`config.mk`:
```
export PLATFORM = asap7
export DESIGN_NAME = spi_burst_ram
export DESIGN_NICKNAME = d
export VERILOG_FILES = /design/src/rtl/shared_pkg.sv /design/src/rtl/spi_sp_ram_core.sv /design/src/rtl/spi_burst_ram.sv
export SDC_FILE = /design/constraint.sdc
export NUM_CORES = 2
export LEC_CHECK = 0
export ABC_AREA = 1
export BUFFER_PORTS_ARGS = -buffer_cell BUFx2_ASAP7_75t_R
export CAP_MARGIN = 5
export CORE_ASPECT_RATIO = 1.1
export CORE_UTILIZATION = 25
export CORNER = TC
export CTS_CLUSTER_DIAMETER = 40
export DETAILED_ROUTE_END_ITERATION = 8
export PLACE_DENSITY = 0.48
export SYNTH_ARGS = -nofsm -noshare
export SYNTH_HDL_FRONTEND = slang
export SYNTH_HIERARCHICAL = 1
export SYNTH_MINIMUM_KEEP_SIZE = 0
export SYNTH_SLANG_ARGS = --single-unit
```
`constraint.sdc`:
```
# times in ps, capacitances in fF
create_clock -name clk -period 490 [get_ports clk]
set_clock_uncertainty 10 [all_clocks]
set_input_delay 122.5 -clock clk [delete_from_list [all_inputs] [get_ports clk]]
set_output_delay 122.5 -clock clk [all_outputs]
set_load 1 [all_outputs]
```
`src/rtl/shared_pkg.sv`:
```
// Shared definitions for the SPI burst RAM: command encoding, default
// geometry and the depth-aware address increment.
package shared_pkg;

  typedef enum logic [1:0] {
    WR_ADDR = 2'd0,
    WR_DATA = 2'd1,
    RD_ADDR = 2'd2,
    RD_DATA = 2'd3
  } control_e;

  localparam int DEF_MEM_DEPTH = 256;
  localparam int DEF_ADDR_SIZE = 8;
  localparam int DEF_MEM_WIDTH = 8;

  // Next address, wrapping at the last real word rather than at the
  // top of the address space so non-power-of-two depths stay dense.
  function automatic int unsigned wrap_inc(input int unsigned addr,
                                           input int unsigned depth);
    return (addr >= depth - 1) ? 0 : addr + 1;
  endfunction

endpackage

```
`src/rtl/spi_sp_ram_core.sv`:
```
// Bare single-port RAM: synchronous write, registered read, no reset on
// the array or the read register.
module spi_sp_ram_core #(
  parameter int MEM_DEPTH = 256,
  parameter int MEM_WIDTH = 8,
  parameter int IDX_W     = 8
) (
  input  logic                 clk,
  input  logic                 we,
  input  logic                 re,
  input  logic [IDX_W-1:0]     addr,
  input  logic [MEM_WIDTH-1:0] wdata,
  output logic [MEM_WIDTH-1:0] rdata
);

  logic [MEM_WIDTH-1:0] mem [MEM_DEPTH];

  // Array write and read register share the single address port.
  always_ff @(posedge clk) begin
    if (we) mem[addr] <= wdata;
    if (re) rdata <= mem[addr];
  end

endmodule

```
`src/rtl/spi_burst_ram.sv`:
```
// SPI-command driven RAM with burst addressing, tx back-pressure and
// sticky error flags. Wraps spi_sp_ram_core.
module spi_burst_ram
  import shared_pkg::*;
#(
  parameter int MEM_DEPTH = DEF_MEM_DEPTH,
  parameter int ADDR_SIZE = DEF_ADDR_SIZE,
  parameter int MEM_WIDTH = DEF_MEM_WIDTH,
  parameter bit AUTO_INC  = 1'b1,
  localparam int PAYLOAD_W = (ADDR_SIZE > MEM_WIDTH) ? ADDR_SIZE : MEM_WIDTH
) (
  input  logic                 clk,
  input  logic                 rst,
  input  logic [PAYLOAD_W+1:0] rx_data,
  input  logic                 rx_valid,
  output logic [MEM_WIDTH-1:0] tx_data,
  output logic                 tx_valid,
  input  logic                 tx_ready,
  output logic                 addr_err,
  output logic                 ovr_err
);

  localparam int IDX_W = (MEM_DEPTH > 1) ? $clog2(MEM_DEPTH) : 1;
  localparam logic [ADDR_SIZE:0] DEPTH_L = (ADDR_SIZE+1)'(MEM_DEPTH);

  control_e               cmd;
  logic [PAYLOAD_W-1:0]   payload;
  logic [ADDR_SIZE-1:0]   wr_addr, rd_addr;
  logic                   wr_oor, rd_oor;
  logic                   wr_cmd, rd_cmd, accept;
  logic                   wr_go, rd_go, rd_mem, ovr;
  logic                   zero_q;
  logic [ADDR_SIZE-1:0]   sel_addr;
  logic [MEM_WIDTH-1:0]   ram_rdata;

  assign cmd     = control_e'(rx_data[PAYLOAD_W+1:PAYLOAD_W]);
  assign payload = rx_data[PAYLOAD_W-1:0];

  assign wr_oor = {1'b0, wr_addr} >= DEPTH_L;
  assign rd_oor = {1'b0, rd_addr} >= DEPTH_L;

  assign accept = tx_valid && tx_ready;
  assign wr_cmd = rx_valid && (cmd == WR_DATA);
  assign rd_cmd = rx_valid && (cmd == RD_DATA);
  assign wr_go  = wr_cmd && !wr_oor;
  // A read may start when nothing is pending or the pending word leaves now.
  assign rd_go  = rd_cmd && (!tx_valid || accept);
  assign rd_mem = rd_go && !rd_oor;
  assign ovr    = rd_cmd && tx_valid && !accept;

  // Only one data command per cycle, so the port address follows the command.
  assign sel_addr = wr_cmd ? wr_addr : rd_addr;

  spi_sp_ram_core #(
    .MEM_DEPTH (MEM_DEPTH),
    .MEM_WIDTH (MEM_WIDTH),
    .IDX_W     (IDX_W)
  ) u_core (
    .clk   (clk),
    .we    (wr_go),
    .re    (rd_mem),
    .addr  (sel_addr[IDX_W-1:0]),
    .wdata (payload[MEM_WIDTH-1:0]),
    .rdata (ram_rdata)
  );

  // The RAM read register has no reset, so a zero mask covers both reset
  // and out-of-range reads.
  assign tx_data = zero_q ? '0 : ram_rdata;

  // Address registers: explicit loads and post-increment on in-range access.
  always_ff @(posedge clk or posedge rst) begin
    if (rst) begin
      wr_addr <= '0;
      rd_addr <= '0;
    end else begin
      if (rx_valid && cmd == WR_ADDR)
        wr_addr <= payload[ADDR_SIZE-1:0];
      else if (wr_go && AUTO_INC)
        wr_addr <= ADDR_SIZE'(wrap_inc(32'(wr_addr), MEM_DEPTH));
      if (rx_valid && cmd == RD_ADDR)
        rd_addr <= payload[ADDR_SIZE-1:0];
      else if (rd_mem && AUTO_INC)
        rd_addr <= ADDR_SIZE'(wrap_inc(32'(rd_addr), MEM_DEPTH));
    end
  end

  // Read handshake and sticky error flags.
  always_ff @(posedge clk or posedge rst) begin
    if (rst) begin
      tx_valid <= 1'b0;
      zero_q   <= 1'b1;
      addr_err <= 1'b0;
      ovr_err  <= 1'b0;
    end else begin
      if (rd_go) begin
        tx_valid <= 1'b1;
        zero_q   <= rd_oor;
      end else if (accept) begin
        tx_valid <= 1'b0;
      end
      if ((wr_cmd && wr_oor) || (rd_go && rd_oor)) addr_err <= 1'b1;
      if (ovr) ovr_err <= 1'b1;
    end
  end

endmodule

```
==> impl_metrics.env <==
export IMPL_status="finished with violations"
export IMPL_violations="setup timing"
export IMPL_powerDensity_nw_per_um2=8370
export IMPL_holdWs_ps=36.9
export IMPL_cts_tree="built"
export IMPL_portBuffers=23
export IMPL_cp_required_ps=600
export IMPL_synth_largest_area_cell="DFFHQNx1"
export IMPL_first_global_vias=82651
export IMPL_postRouteAntennaNets=0
export IMPL_synth_warning_count=33
export IMPL_clk_pin_slew_ps=17
export IMPL_crit_top_cell="AOI21x1"
export IMPL_synth_area_leaders="DFFHQNx1 41%, NOR2x1 14%, AO21x1 8.8%, AOI22x1 7.4%, AOI21x1 5.4%"
export IMPL_min_delay_path_class="in2reg"
export IMPL_overflow=0
export IMPL_start_util_pct=25.0
export IMPL_synth_top_cell_area_share_pct=40.9
export IMPL_netlist_top_cells_count="2408 x NOR2x1, 2056 x DFFHQNx1, 1537 x INVx1"
export IMPL_path_class="reg2reg"
export IMPL_rows=297
export IMPL_die_h_um=82.3
export IMPL_finalCritPeriodShare_pct=102
export IMPL_vias=96852
export IMPL_dp_hpwl_mm=27.0
export IMPL_worst_ir_drop_vdd_v=0.00431
export IMPL_synth_seq_area_share_pct=41.4
export IMPL_p_leak_uw=1.66
export IMPL_relSlewSlack_pct=18.3
export IMPL_drtIter0Drc=1513
export IMPL_drt_total_wl_mm=38.4
export IMPL_cts_max_path_buffers=4
export IMPL_syn_inst=11633
export IMPL_drc_errors=0
export IMPL_slowest_delay_ps=72
export IMPL_area_growth_pct=11.0
export IMPL_avgSynthCellArea_sq_um=0.126
export IMPL_synth_seq_cells=2075
export IMPL_ioPinCount=25
export IMPL_synth_most_common_cell="NOR2x1"
export IMPL_cts_sinks=2075
export IMPL_final_nets=12009
export IMPL_cpMaxStageDelayCell="DFFASRHQNx1"
export IMPL_rsz0062_at_grt="true"
export IMPL_setup_viol=2
export IMPL_die_x_um=75.0
export IMPL_maxCapViolCount=0
export IMPL_grt_usage_pct=7.24
export IMPL_cts_root_buf="BUFx16f"
export IMPL_async_reset_ff_share_pct=0.916
export IMPL_pre_cts_ws_ps=-148
export IMPL_insertion_delay_ps=135
export IMPL_max_freq_mhz=1990
export IMPL_fillers=25902
export IMPL_slew_viol_final=0
export IMPL_viasPerCell=7.46
export IMPL_fin_ws_ps=-11.8
export IMPL_dieArea_sq_um=6170
export IMPL_crit_chain="NAND2x2 > OA21x2 > BUFx6f > BUFx6f > BUFx3 > BUFx16f > NOR2x2 > OAI21x1 > AOI21x1 > NOR2x1 > AOI21x1 > NOR2x2 > AOI21x1 > NOR3x1 > AOI21x1"
export IMPL_num_antenna_cells=0
export IMPL_ys_flop_type="DFFHQNx1"
export IMPL_drive_gt1_share_pct=17.7
export IMPL_drt_first_pass_iters=6
export IMPL_grt_pass1_wl_mm=54.4
export IMPL_min_period_ps=502
export IMPL_cp_arrival_ps=612
export IMPL_gp_congestion=0.569
export IMPL_cts_made_buffers=123
export IMPL_finalHoldViolCount=0
export IMPL_coreArea_sq_um=5850
export IMPL_syn_area_sq_um=1470
export IMPL_routedWlPerCell_um=2.95
export IMPL_worstMarginPinSlew_ps=261
export IMPL_cp_end_kind="flop"
export IMPL_grt_max_degree=62
export IMPL_worst_setup_path_start_kind="flop"
export IMPL_h_tree_depth=3
export IMPL_critPathMaxFanout=42
export IMPL_synth_cell_types=35
critical path: cells and delay by family, from the launching register on:
family / cells / cell delay (ps)
compound gates: 6 / 113
buf+inv: 4 / 94
flops: 1 / 72
simple gates: 5 / 122
layout make-up:
| class | instances | area [sq um] | area share [%] |
|---|---|---|---|
| tap | 893 | 26.0 | 1.60 |
| tie | 20 | 0.875 | 0.0538 |
| clock inverter | 31 | 3.50 | 0.215 |
| inverter | 1545 | 68.4 | 4.21 |
| timing repair buffer | 1083 | 134 | 8.26 |
| clock buffer | 192 | 66.3 | 4.08 |
| sequential | 2075 | 607 | 37.3 |
| multi-input combinational | 7147 | 720 | 44.3 |
flip-flops by register name (all words and copies together) (netlist names):
name          flops
tx_valid          1
ovr_err           1
u_core/rdata      8
wr_addr           8
rd_addr           8
u_core/mem     2048
zero_q            1
logic make-up after synthesis:
family          Yosys count  synth area share (%)
compound gates         3802                  28.2
simple gates           3342                  20.6
buf+inv                2409                  9.70
flops                  2075                  41.4
xor+xnor                  3                0.0328
other cells               2               0.00597
worst paths after layout:
| path | from | endpoint | slack [ps] | depth (start not counted) |
|---|---|---|---|---|
| hold / removal | rx_data[9] | ovr_err$_DFFE_PP0P_ | 37 | 4 |
| setup / recovery | wr_addr[0]$_DFFE_PP0P_ | u_core/rdata[3]$_DFFE_PP_ | -12 | 15 |
| hold reg to reg | u_core/rdata[0]$_DFFE_PP_ | u_core/rdata[0]$_DFFE_PP_ | 55 | 3 |
| max in group asynchronous | rst | zero_q$_DFFE_PP1P_ | 324 | 4 |
| min in group asynchronous | rst | ovr_err$_DFFE_PP0P_ | 55 | 4 |
| setup reg to reg | wr_addr[0]$_DFFE_PP0P_ | u_core/rdata[3]$_DFFE_PP_ | -12 | 15 |
repair_timing:
action,CTS,global route
hold buffers,21,0
pin swaps,2,36
hold endpoints to repair,44,0
cloned,0,5
setup endpoints to repair,21,37
resized for setup,4,72
setup buffers,2,26
per-layer routing:
metal | wire, um | track usage [%]
M6 | 0 | 0
M5 | 513 | 0.755
M7 | 0 | 0
M2 | 17200 | 18.1
M3 | 19000 | 15.2
M4 | 1650 | 0.895
power by group:
part | total, uW | switching (uW) | internal, uW
sequential | 5540 | 93.5 | 5440
combinational | 3110 | 2040 | 1070
clock | 4960 | 1920 | 3040
total | 13600 | 4050 | 9550
stage by stage:
stage | cell area [sq um] | power [uW] | TNS (ps) | std cells | util, %
after floorplan | 1480 | 8030 | -4083 | 11651 | -
after global placement | 1550 | 8770 | -175769 | 12710 | 26.4
after detailed placement | 1550 | 8760 | -174179 | 12710 | 26.4
after CTS | 1620 | 13600 | -10.6 | 12956 | 27.7
after global routing | 1630 | 14000 | -13.1 | 12986 | 27.8
final | 1630 | 13600 | -16.2 | 12986 | 27.8
placed cells by master (no fill, tap or decap), types with 2 or more instances in the layout:
cell type     instances
INVx4                 9
CKINVDCx6p67          2
BUFx2                56
DFFASRHQNx1          19
TIEHIx1              19
NOR2x2               28
DFFHQNx1           2056
AO21x1             1481
NOR2x1             2390
OAI21x1             312
AND2x4                2
AOI22x1             746
XOR2x2                2
AO21x2                3
NAND3x1               2
BUFx12f              16
BUFx3               450
OA21x2              576
BUFx10               51
BUFx16f              13
INVx1              1523
AOI21x1             684
BUFx24              132
INVx6                 4
INVx2                 8
NAND2x1             687
NAND2x2             176
NAND3x2               2
BUFx4f               21
BUFx8                 3
AND3x1               16
BUFx6f              532
NOR3x1               13
INVx5                 8
INVx3                19
AND2x2               23
(Power assumes the default switching activity.)
